==> config.mk <==
export PLATFORM = ihp-sg13g2
export DESIGN_NAME = instr_fetch_unit
export DESIGN_NICKNAME = d
export VERILOG_FILES = /design/src/rtl/instr_fetch_unit.sv
export SDC_FILE = /design/constraint.sdc
export NUM_CORES = 1
export LEC_CHECK = 0
export ABC_AREA = 1
export CAP_MARGIN = 40
export CORE_MARGIN = 30
export CORE_UTILIZATION = 30
export CTS_BUF_LIST = sg13g2_buf_4 sg13g2_buf_8
export CTS_CLUSTER_SIZE = 4
export DETAILED_ROUTE_END_ITERATION = 6
export DONT_BUFFER_PORTS = 1
export HOLD_SLACK_MARGIN = 0.05
export SLEW_MARGIN = 20
export SYNTH_ARGS = -nofsm -noshare
export SYNTH_HDL_FRONTEND = slang
export SYNTH_SLANG_ARGS = --single-unit
==> constraint.sdc <==
create_clock -name clk -period 1.5 [get_ports clk]
set_clock_uncertainty 0.05 [all_clocks]
set_input_delay 0.15 -clock clk [delete_from_list [all_inputs] [get_ports clk]]
set_output_delay 0.15 -clock clk [all_outputs]
set_load 0.01 [all_outputs]
==> src/rtl/instr_fetch_unit.sv <==
// Instruction fetch front end: PC, synchronous imem reads, prefetch queue, valid/ready delivery.
// Optional performance counters (fetch_count/stall_count) are built when IFU_PERF_CNT_EN is defined.
module instr_fetch_unit #(
  parameter int                    ADDR_WIDTH = 8,
  parameter int                    DEPTH      = 4,
  parameter logic [ADDR_WIDTH-1:0] RESET_PC   = '0
) (
  input  logic                  clk,
  input  logic                  reset,
  output logic                  imem_rd_en,
  output logic [ADDR_WIDTH-1:0] imem_addr,
  input  logic [31:0]           imem_rdata,
  output logic [31:0]           instruction,
  output logic [ADDR_WIDTH-1:0] instr_pc,
  output logic                  instr_valid,
  input  logic                  instr_ready,
  input  logic                  redirect_valid,
  input  logic [ADDR_WIDTH-1:0] redirect_pc
`ifdef IFU_PERF_CNT_EN
  ,
  output logic [31:0]           fetch_count,
  output logic [31:0]           stall_count
`endif
);

  localparam int PW = $clog2(DEPTH);
  localparam int CW = PW + 1;

  logic [ADDR_WIDTH-1:0] fetch_pc_q, fetch_pc_d;
  logic [ADDR_WIDTH-1:0] inflight_pc_q, inflight_pc_d;
  logic                  inflight_q, inflight_d;
  logic [CW-1:0]         count_q, count_d;
  logic [PW-1:0]         rd_ptr_q, rd_ptr_d;
  logic [PW-1:0]         wr_ptr_q, wr_ptr_d;

  logic [31:0]           instr_mem_q [DEPTH];
  logic [ADDR_WIDTH-1:0] pc_mem_q    [DEPTH];

  logic issue;
  logic push;
  logic pop;

  // Issue is blocked in a redirect cycle, so the only read that can be in flight at a
  // redirect edge is the one returning right now; clearing the queue on that edge kills it.
  always_comb begin
    issue = !reset && !redirect_valid &&
            ((count_q + CW'(inflight_q)) < CW'(DEPTH));
    push  = inflight_q && !redirect_valid;
    pop   = (count_q != '0) && instr_ready;
  end

  assign imem_rd_en  = issue;
  assign imem_addr   = reset ? RESET_PC : fetch_pc_q;
  assign instr_valid = (count_q != '0);
  assign instruction = instr_valid ? instr_mem_q[rd_ptr_q] : '0;
  assign instr_pc    = instr_valid ? pc_mem_q[rd_ptr_q]    : '0;

  always_comb begin
    fetch_pc_d    = fetch_pc_q;
    inflight_d    = issue;
    inflight_pc_d = issue ? fetch_pc_q : inflight_pc_q;
    count_d       = count_q;
    rd_ptr_d      = rd_ptr_q;
    wr_ptr_d      = wr_ptr_q;
    if (redirect_valid) begin
      fetch_pc_d = redirect_pc;
      count_d    = '0;
      rd_ptr_d   = '0;
      wr_ptr_d   = '0;
    end else begin
      if (issue) fetch_pc_d = fetch_pc_q + ADDR_WIDTH'(1);
      if (push)  wr_ptr_d   = wr_ptr_q + PW'(1);
      if (pop)   rd_ptr_d   = rd_ptr_q + PW'(1);
      count_d = count_q + CW'(push) - CW'(pop);
    end
  end

  // NOTE: state registers use non-blocking assignments so every flop samples pre-edge values.
  always_ff @(posedge clk) begin
    if (reset) begin
      fetch_pc_q    <= RESET_PC;
      inflight_q    <= 1'b0;
      inflight_pc_q <= RESET_PC;
      count_q       <= '0;
      rd_ptr_q      <= '0;
      wr_ptr_q      <= '0;
    end else begin
      fetch_pc_q    <= fetch_pc_d;
      inflight_q    <= inflight_d;
      inflight_pc_q <= inflight_pc_d;
      count_q       <= count_d;
      rd_ptr_q      <= rd_ptr_d;
      wr_ptr_q      <= wr_ptr_d;
    end
  end

  // NOTE: queue storage is not reset; count_q gates visibility and the outputs mask stale words.
  always_ff @(posedge clk) begin
    if (push && !reset) begin
      instr_mem_q[wr_ptr_q] <= imem_rdata;
      pc_mem_q[wr_ptr_q]    <= inflight_pc_q;
    end
  end

`ifdef IFU_PERF_CNT_EN
  logic [31:0] fetch_count_q;
  logic [31:0] stall_count_q;

  // Redirects do not clear these; a transfer in a redirect cycle still counts.
  always_ff @(posedge clk) begin
    if (reset) begin
      fetch_count_q <= '0;
      stall_count_q <= '0;
    end else begin
      if (pop)                         fetch_count_q <= fetch_count_q + 32'd1;
      if (instr_valid && !instr_ready) stall_count_q <= stall_count_q + 32'd1;
    end
  end

  assign fetch_count = fetch_count_q;
  assign stall_count = stall_count_q;
`endif

endmodule

==> out/summary.txt, run 1 <==
status -> finished, violations left
failing checks -> max-fanout violations
Routed WL -> 31.96 mm
WP data required -> 1.30 ns
cell leakage power -> 2.196 uW
Avg WL per Cell -> 23.46 um
global-route wire length before repair -> 49.43 mm
WP depth -> 7
Reg2Reg Setup Slack -> 0.19 ns
final-report max-slew violation count -> 0
die area -> 0.08562 sq mm
H-Tree Depth -> 5
Hold Path Class -> input pin to register
DRT Pass-1 Iters -> 4
Synth warnings -> 1
worst hold path cell count -> 3
Ports -> 94
Synth Instances -> 1031
Synth cell types -> 29
gpl congestion -> 0.5105
Post-layout nets -> 1402
Total GRT Usage -> 0.04914
Synth Register Bits -> 186
clock slew at reported path FFs -> 0.03 ns
peak supply drop -> 4910 uV
post-DP HPWL -> 23.80 mm
DR vias -> 7352
Pint -> 10010 uW
critical path type -> register to output port
Gate power share -> 0.067
Seq/Total Area, Yosys -> 0.5614
Num CTS Buffers -> 49
Placed Instances -> 1257
CORE AREA -> 0.05357 sq mm
share of cells above drive strength 1 -> 0.09251
largest net degree at the start of global routing -> 17
GR Overflow Total -> 0
delay-heaviest family, CP -> buffers and inverters
Flop pwr share -> 0.610
DR DRC count -> 0
critical path's largest stage delay -> 0.20 ns
max-fanout violation count -> 1
Sw Share -> 0.1720
area leader, netlist -> dfrbpq_1
DIE HEIGHT -> 292.6 um
Tap Count -> 0
critical path arrival -> 1.20 ns
n_diodes -> 0
Clk Latency, worst-skew pair -> 0.30 ns
net switching power -> 2080 uW
initial antenna violation count -> 0
top_reg_cell synth -> dfrbpq_1
post-synthesis cell area -> 0.01623 sq mm
Starting DRT DRC Count -> 394
Slowest cell on crit path -> dfrbpq_2
Core Util, Final -> 0.3721
critical path fanouts, max -> 8
crit share post-route -> 0.9345
Die W -> 292.6 um
P&R area growth vs syn -> 22.80%
Final min period -> 1.402 ns
highest clock rate -> 0.7134 GHz
final hold violations -> 0
setup TNS -> 0 ns
crit-path cells -> inv_2 -> buf_8 -> buf_2 -> buf_1 -> nand2b_1 -> nand3_1 -> a21oi_1
worst slew pin tran -> 0.2330 ns
CTS Root Cell -> buf_8
CTS tree -> built
CP Launch Type -> register
max-cap violations -> 0
Worst R2R Start -> inflight_q
number of global-route vias before repair -> 7546
Synth area leaders -> dfrbpq_1, o21ai_1, nand2_1
post-synth top area share -> 0.5614
worst path bufs/invs -> 4
clk sink count -> 186
Synth Area per Inst -> 15.74 sq um
clock buffer depth -> 3
Final Non-Filler Cells -> 1362
starting density of the core -> 0.3030
r2r worst-path depth -> 7
FP Rows -> 61
DR vias/cell -> 5.398
Slew Limit Headroom -> 0.9071
crit path capture type -> output port
count of input and output buffers -> 0
clock group share of total power -> 0.323
Final setup viols -> 0
Pwr Density -> 606.6 mW/mm^2
hold path start -> instr_ready
Final ANT Viol Nets -> 0
RSZ-0062 raised after global routing -> false
-- layout by cell type, fill, tap and decap left out, types with 3 or more instances in the layout --
cell type and count:
a21oi_1 82, a21oi_2 18, a22oi_1 6, buf_1 80
buf_2 25, buf_4 9, buf_8 54, dfrbpq_1 184
dlygate4sd3_1 46, inv_1 102, inv_2 4, nand2_1 175
nand2_2 7, nand2b_1 81, nand3_1 48, nor2_1 14
nor2_2 3, nor2b_1 7, nor3_1 4, o21ai_1 211
tiehi 186, xnor2_1 4
-- per-layer routing --
| metal | vias to the layer above | wire (um) | track usage |
|---|---|---|---|
| Metal3 | 93 | 14810 | 0.08454 |
| Metal2 | 3262 | 16700 | 0.1144 |
| Metal1 | 3995 | - | - |
| Metal5 | - | 0 | 0 |
| Metal4 | 2 | 448 | 0.0003991 |
-- repair_timing --
action | in CTS | in global routing
endpoints found under the hold margin | 141 | 1
resized for setup | 15 | 26
setup buffers | 0 | 3
endpoints found under the setup margin | 39 | 94
pin swaps | 0 | 2
hold buffers | 45 | 1
-- cells in the mapped netlist (3+ instances only) --
| cell type | n |
|---|---|
| a21oi_1 | 98 |
| buf_1 | 27 |
| xnor2_1 | 4 |
| nor2_2 | 3 |
| nand3_1 | 48 |
| nand2b_1 | 81 |
| nor2b_1 | 7 |
| dfrbpq_1 | 186 |
| nand2_1 | 176 |
| buf_8 | 4 |
| nand2_2 | 6 |
| buf_2 | 32 |
| inv_1 | 99 |
| nor3_1 | 4 |
| buf_4 | 11 |
| nor2_1 | 14 |
| a22oi_1 | 6 |
| o21ai_1 | 211 |
-- worst min-delay path, cell delays in order --
cell and delay [ns]:
nand3_1 0.08, and3_1 0.14, nor3_1 0.03
-- registers in the layout, indices dropped and copies added (netlist names), named ones only --
name           cells
pc_mem_q          32
inflight_q         1
wr_ptr_q           2
inflight_pc_q      8
fetch_pc_q         8
rd_ptr_q           2
count_q            3
instr_mem_q      128
-- per-stage QoR --
stage / area, sq um / hold slack, ns / total power [uW] / setup WS (ns)
floorplan: 17570 / 0.2157 / 7964 / 0.4618
global placement: 17800 / 0.1622 / 8108 / 0.07599
detailed placement: 17800 / 0.1638 / 8131 / 0.07527
CTS: 19780 / 0.05768 / 12160 / 0.001248
global route: 19930 / 0.06137 / 12530 / 0.0007750
finish: 19930 / 0.08485 / 12090 / 0.09829
-- power by group through the flow --
stage	Clock (uW)	Sequential (uW)	Combinational, uW
final	3910	7370	812
after detailed placement	0	7430	698
after CTS	4000	7370	792
after global routing	4210	7400	922
after global placement	0	7430	681
after floorplan	0	7390	577
-- layout make-up --
class	count	area (sq um)
Clock buffer	49	1156
Inverter	102	573.4
Clock inverter	6	32.66
Fill cell	3428	33640
Multi-Input combinational cell	668	5899
Tie cell	186	1350
Timing Repair Buffer	165	1807
Sequential cell	186	9116
-- final timing paths --
path	to
setup / recovery	instruction[14]
hold / removal	count_q[0]
setup reg to reg	instr_mem_q[3][14]
hold reg to reg	instr_mem_q[2][2]
-- logic make-up after synthesis --
group,count (synthesis),share of synthesized area
AO/OA/AOI/OAI,318,0.1794
XOR/XNOR,6,0.005366
buffers and inverters,176,0.08037
flip-flops,186,0.5614
other,1,0.0004471
AND/OR/NAND/NOR,344,0.1730
No activity file was read; power rests on OpenSTA's default activity.
==> inputs of run 2 (changes only) <==
- HOLD_SLACK_MARGIN: 0.05 -> 0.08
- clock period: 1.5 -> 1.15 ns (I/O delays scaled with it)
==> run 2 against run 1 <==
- the flow finishes with violations (max-fanout violations, negative setup slack)
- wire length up 3.5%
- sequential share of layout area shrank 5.2 points
- core utilization up 4.8 points
- sequential cell count is the same
==> out/summary.txt, run 2 (synthesis gave the netlist of run 1 again) <==
clk sink count -> 186 (unchanged)
top flop regs -> instr_mem_q (128), pc_mem_q (32)
share of cells above drive strength 1 -> 0.1930 (+0.1005)
critical path type -> register to output port
count of input and output buffers -> 0 (unchanged)
Most common cell on crit path -> buf_16
Starting DRT DRC Count -> 262 (-34%)
failing checks -> max-fanout violations, negative setup slack
Pwr Density -> 707.1 mW/mm^2 (+17%)
critical path's largest stage delay -> 0.21 ns (about the same)
initial antenna violation count -> 0 (unchanged)
most frequent cells in the layout -> o21ai_1, tiehi, dfrbpq_1, nand2_1, inv_1
CP Launch Type -> register
n_diodes -> 0 (unchanged)
r2r worst-path depth -> 9 (+2)
commonest non-fill, non-tap cell in the layout -> o21ai_1
DR vias -> 7435 (+1.1%)
Reg2Reg Setup Slack -> -0.01 ns (-0.20 ns)
worst slew pin tran -> 0.2034 ns (-0.02960 ns)
Tap Count -> 0 (unchanged)
crit path capture type -> output port
Slowest cell on crit path -> dfrbpq_2
crit-path cells -> inv_4 -> buf_16 -> buf_16 -> buf_16 -> a21oi_2 -> o21ai_1 -> a21oi_2
Routed WL -> 33.09 mm (+3.5%)
Final setup viols -> 48 (+48)
Clk Latency, worst-skew pair -> 0.30 ns (about the same)
peak supply drop -> 13880 uV (+180%)
Num CTS Buffers -> 49 (unchanged)
Post-layout nets -> 1449 (+3.4%)
critical path arrival -> 1.07 ns (-0.13 ns)
Reg-to-Reg End -> instr_mem_q[2][17]
critical path fanouts, max -> 8 (unchanged)
die area -> 0.08562 sq mm (unchanged)
Core Util, Final -> 0.4203 (+0.04820)
GR Overflow Total -> 0 (unchanged)
Hold Path Class -> input pin to register
DR DRC count -> 0 (unchanged)
Die W -> 292.6 um (unchanged)
status -> finished, violations left
crit share post-route -> 1.072
CTS Root Cell -> buf_8
Endpoint, Worst Hold -> instr_mem_q[0][22]
Final min period -> 1.233 ns
final-report max-slew violation count -> 0 (unchanged)
starting density of the core -> 0.3030 (unchanged)
global-route wire length before repair -> 50.29 mm (+1.7%)
worst hold path cell count -> 4 (+1)
final hold violations -> 0 (unchanged)
DRT Pass-1 Iters -> 4 (unchanged)
clock slew at reported path FFs -> 0.03 ns (about the same)
max-fanout violation count -> 1 (unchanged)
P&R area growth vs syn -> 38.71%
gpl congestion -> 0.5087 (-0.35%)
clock buffer depth -> 3 (unchanged)
Final ANT Viol Nets -> 0 (unchanged)
highest clock rate -> 0.8109 GHz
worst hold slack -> 0.09405 ns (+0.009193 ns)
Largest Register -> instr_mem_q
max-cap violations -> 0 (unchanged)
hold path start -> reset
H-Tree Depth -> 5 (unchanged)
fillers -> 3201 (-6.6%)
CTS tree -> built
CORE AREA -> 0.05357 sq mm (unchanged)
number of global-route vias before repair -> 7730 (+2.4%)
max reg flops -> 128 (unchanged)
largest net degree at the start of global routing -> 17 (unchanged)
Ports -> 94 (unchanged)
cell leakage power -> 2.106 uW (-4.1%)
Slew Limit Headroom -> 0.9189 (+0.01181)
Total GRT Usage -> 0.05015 (+0.001009)
post-DP HPWL -> 24.16 mm (+1.5%)
WP data required -> 0.99 ns (-0.31 ns)
FP Rows -> 61 (unchanged)
DR vias/cell -> 5.277 (-2.2%)
DIE HEIGHT -> 292.6 um (unchanged)
Avg WL per Cell -> 23.48 um (about the same)
Final WS setup -> -0.08317 ns (-0.1815 ns)
Worst R2R Start -> inflight_q
RSZ-0062 raised after global routing -> true
run 2: area by class of cell:
| class | instances | area (sq um) | area share |
|---|---|---|---|
| clock buffer | 49 | 1156 | 0.05133 |
| clock inverter | 6 | 32.66 | 0.001451 |
| inverter | 102 | 586.1 | 0.02603 |
| multi-input combinational | 668 | 6191 | 0.2750 |
| sequential | 186 | 9123 | 0.4052 |
| tie | 186 | 1350 | 0.05996 |
| timing repair buffer | 212 | 4077 | 0.1811 |
run 2: per-stage QoR:
| stage | total power (uW) | area, sq um | setup slack, ns | cells | setup TNS, ns |
|---|---|---|---|---|---|
| after floorplan | 10390 | 17570 | 0.1118 | 1216 | 0 |
| after global placement | 10590 | 18230 | 0.03606 | 1282 | 0 |
| after detailed placement | 10620 | 18240 | -0.1131 | 1284 | -0.9133 |
| after CTS | 15960 | 21230 | -0.1238 | 1395 | -4.346 |
| after global routing | 16450 | 22510 | -0.1857 | 1409 | -9.405 |
| final | 15920 | 22510 | -0.08317 | 1409 | -2.581 |
run 2: layer usage:
layer	track usage	routed length, um
Metal2	0.1187	18010
Metal3	0.08506	14820
Metal4	0	238
Metal5	0	17
run 2: power breakdown:
part	switching, uW	internal, uW
clock network	1940	3140
registers	162	9450
logic	654	575
total	2750	13200
run 2: how the worst max path moves through the flow:
stage / start / endpoint / slack, ns / cells past startpoint
2_1_floorplan: fetch_pc_q[1] / fetch_pc_q[7] / 0.11 / 7
3_3_place_gp: inflight_q / instr_mem_q[0][17] / 0.04 / 6
3_5_place_dp: inflight_q / pc_mem_q[0][5] / -0.11 / 7
4_1_cts: register / instr_pc[7] / -0.12 / 7
5_1_grt: register / instruction[4] / -0.19 / 7
6_report: register / instruction[22] / -0.08 / 7
run 2: critical path: cells and delay by family (launching register included):
kind | cells | cell delay (ns)
DFF | 1 | 0.21
AOI/OAI and AO/OA | 3 | 0.26
buffers and inverters | 4 | 0.29
run 2: what timing repair did:
item	4_1_cts	5_1_grt
hold buffers	47	0
setup buffers	9	16
resized for setup	161	123
setup endpoints to repair	63	195
hold endpoints to repair	153	0
pin swaps	52	42
==> inputs of run 3 (changes only) <==
- CORE_UTILIZATION: 30 -> 57
- PLACE_DENSITY: unset -> 0.79
==> run 3 against run 2 <==
- the run still ends with max-fanout violations, negative setup slack unresolved
- non-clock buffer count is 5 lower
- total power is 0.64% lower
- worst setup slack worse by 0.018 ns
- fmax is 1.5% lower
- via count is 2.5% higher
==> out/summary.txt, run 3 (synthesis gave the netlist of run 1 again) <==
Final min period -> 1.251 ns (+0.01833 ns)
post-DP HPWL -> 23.04 mm (-4.6%)
Gate power share -> 0.077 (about the same)
Placed Instances -> 1276 (-0.62%)
CP Launch Type -> register
final hold violations -> 0 (unchanged)
Post-layout nets -> 1444 (-0.35%)
setup TNS -> -1.913 ns (+0.6679 ns)
commonest non-fill, non-tap cell in the layout -> o21ai_1
DRT Pass-1 Iters -> 4 (unchanged)
Final Non-Filler Cells -> 1404 (-0.35%)
DIE HEIGHT -> 228.8 um (-22%)
peak supply drop -> 16360 uV (+18%)
max-fanout violation count -> 1 (unchanged)
crit share post-route -> 1.088 (+0.01593)
routed wl Metal3 -> 13.81 mm (-6.8%)
max reg flops -> 128 (unchanged)
clock buffer depth -> 3 (unchanged)
critical path's largest stage delay -> 0.22 ns (about the same)
Total GRT Usage -> 0.08086 (+0.03072)
H-Tree Depth -> 5 (unchanged)
WP data required -> 0.99 ns (about the same)
final instance area -> 0.02139 sq mm (-5.0%)
initial antenna violation count -> 0 (unchanged)
wl on Metal2 -> 17.77 mm (-1.4%)
clock group share of total power -> 0.314 (-0.005)
P&R area growth vs syn -> 31.76%
failing checks -> max-fanout violations, negative setup slack
CORE AREA -> 0.02802 sq mm (-48%)
Slew Limit Headroom -> 0.9193 (about the same)
CTS tree -> built
highest clock rate -> 0.7990 GHz (-1.5%)
CTS Root Cell -> buf_8
Final setup viols -> 39 (-19%)
critical path arrival -> 1.09 ns (+0.02 ns)
Largest Register -> instr_mem_q
clock slew at reported path FFs -> 0.03 ns (about the same)
Pwr Density -> 739.7 mW/mm^2 (+4.6%)
share of cells above drive strength 1 -> 0.1660 (-0.02709)
Core Util, Final -> 0.7632 (+0.3429)
worst hold slack -> 0.1532 ns (+0.05916 ns)
Final WS setup -> -0.1015 ns (-0.01833 ns)
Hold Path Class -> input pin to register
Metal4 WL post-DR -> 790 um (+230%)
Ports -> 94 (unchanged)
status -> finished, violations left
n_diodes -> 0 (unchanged)
Num CTS Buffers -> 49 (unchanged)
Final ANT Viol Nets -> 0 (unchanged)
top flop regs -> instr_mem_q (128), pc_mem_q (32)
global-route wire length before repair -> 49.67 mm (-1.2%)
gpl congestion -> 0.5150 (+1.2%)
crit-path cells -> inv_8 -> buf_16 -> buf_2 -> nand2b_1 -> nand3_1 -> a21oi_2
RSZ-0062 raised after global routing -> true
Starting DRT DRC Count -> 424 (+62%)
GR Overflow Total -> 0 (unchanged)
net switching power -> 2682 uW (-2.6%)
DR DRC count -> 0 (unchanged)
Sw Share -> 0.1695 (-0.003423)
DR vias/cell -> 5.427 (+2.8%)
Tap Count -> 0 (unchanged)
Avg WL per Cell -> 23.06 um (-1.8%)
Die W -> 228.8 um (-22%)
critical path type -> register to output port
max-cap violations -> 0 (unchanged)
Clk Latency, worst-skew pair -> 0.31 ns (about the same)
DR vias -> 7619 (+2.5%)
Flop pwr share -> 0.609 (+0.005)
fillers -> 1118 (-65%)
Pint -> 13140 uW (-0.22%)
number of global-route vias before repair -> 7728 (-0.026%)
FP Rows -> 44 (-28%)
most frequent cells in the layout -> o21ai_1, tiehi, dfrbpq_1, nand2_1, inv_1
starting density of the core -> 0.5793 (+0.2762)
largest net degree at the start of global routing -> 17 (unchanged)
DP Area -> 0.01816 sq mm (-0.42%)
crit path capture type -> output port
count of input and output buffers -> 0 (unchanged)
critical path fanouts, max -> 7 (-1)
final-report max-slew violation count -> 0 (unchanged)
cell leakage power -> 0.5811 uW (-72%)
Slowest cell on crit path -> dfrbpq_2
die area -> 0.05233 sq mm (-39%)
Routed WL -> 32.37 mm (-2.2%)
clk sink count -> 186 (unchanged)
worst slew pin tran -> 0.2023 ns (-0.001067 ns)
-- run 3: critical path: cells and delay by family, from the launching register on --
family,cells,cell delay (ns)
compound gates,1,0.13
flops,1,0.22
buf+inv,3,0.25
simple gates,2,0.18
-- run 3: final timing paths --
path | startpoint | to | slack, ns | cells after the start
worst max-delay path | register | instruction[10] | -0.10 | 6
worst min-delay path | reset | fetch_pc_q[7] | 0.15 | 2
worst max register to register | count_q[2] | fetch_pc_q[3] | 0.01 | 9
worst min register to register | instr_mem_q[0][26] | instr_mem_q[0][26] | 0.24 | 2
-- run 3: per-layer routing --
layer,vias up,track usage,part of all wire
Metal5,-,0,0
Metal4,0,0,0.024
Metal3,139,0.1267,0.43
Metal2,3403,0.2050,0.55
Metal1,4077,-,-
-- run 3: area by class of cell --
cell class	count	area (sq um)	area share
inverter	102	616.9	0.02885
multi-input combinational	668	6176	0.2888
tie	186	1350	0.06312
timing repair buffer	207	2932	0.1371
sequential	186	9123	0.4266
clock inverter	6	32.66	0.001527
clock buffer	49	1156	0.05404
-- run 3: per-stage QoR --
stage               total power [uW]  setup slack (ns)
CTS                            15780           -0.1342
detailed placement             10640          -0.06179
global route                   16320           -0.1688
floorplan                      10390            0.1118
global placement               10590           0.04046
finish                         15820           -0.1015
-- run 3: what timing repair did --
item                                    4_1_cts  5_1_grt
resized for setup                           112       73
setup buffers                                 5       19
endpoints found under the setup margin       46      156
hold buffers                                 49        1
pin swaps                                    35       49
hold endpoints to repair                    156       10
-- run 3: power by group through the flow --
stage	combinational, uW	clock [uW]	sequential [uW]
2_1_floorplan	752	0	9640
3_3_place_gp	907	0	9680
3_5_place_dp	943	0	9700
4_1_cts	1150	5000	9630
5_1_grt	1370	5300	9660
6_report	1230	4960	9630
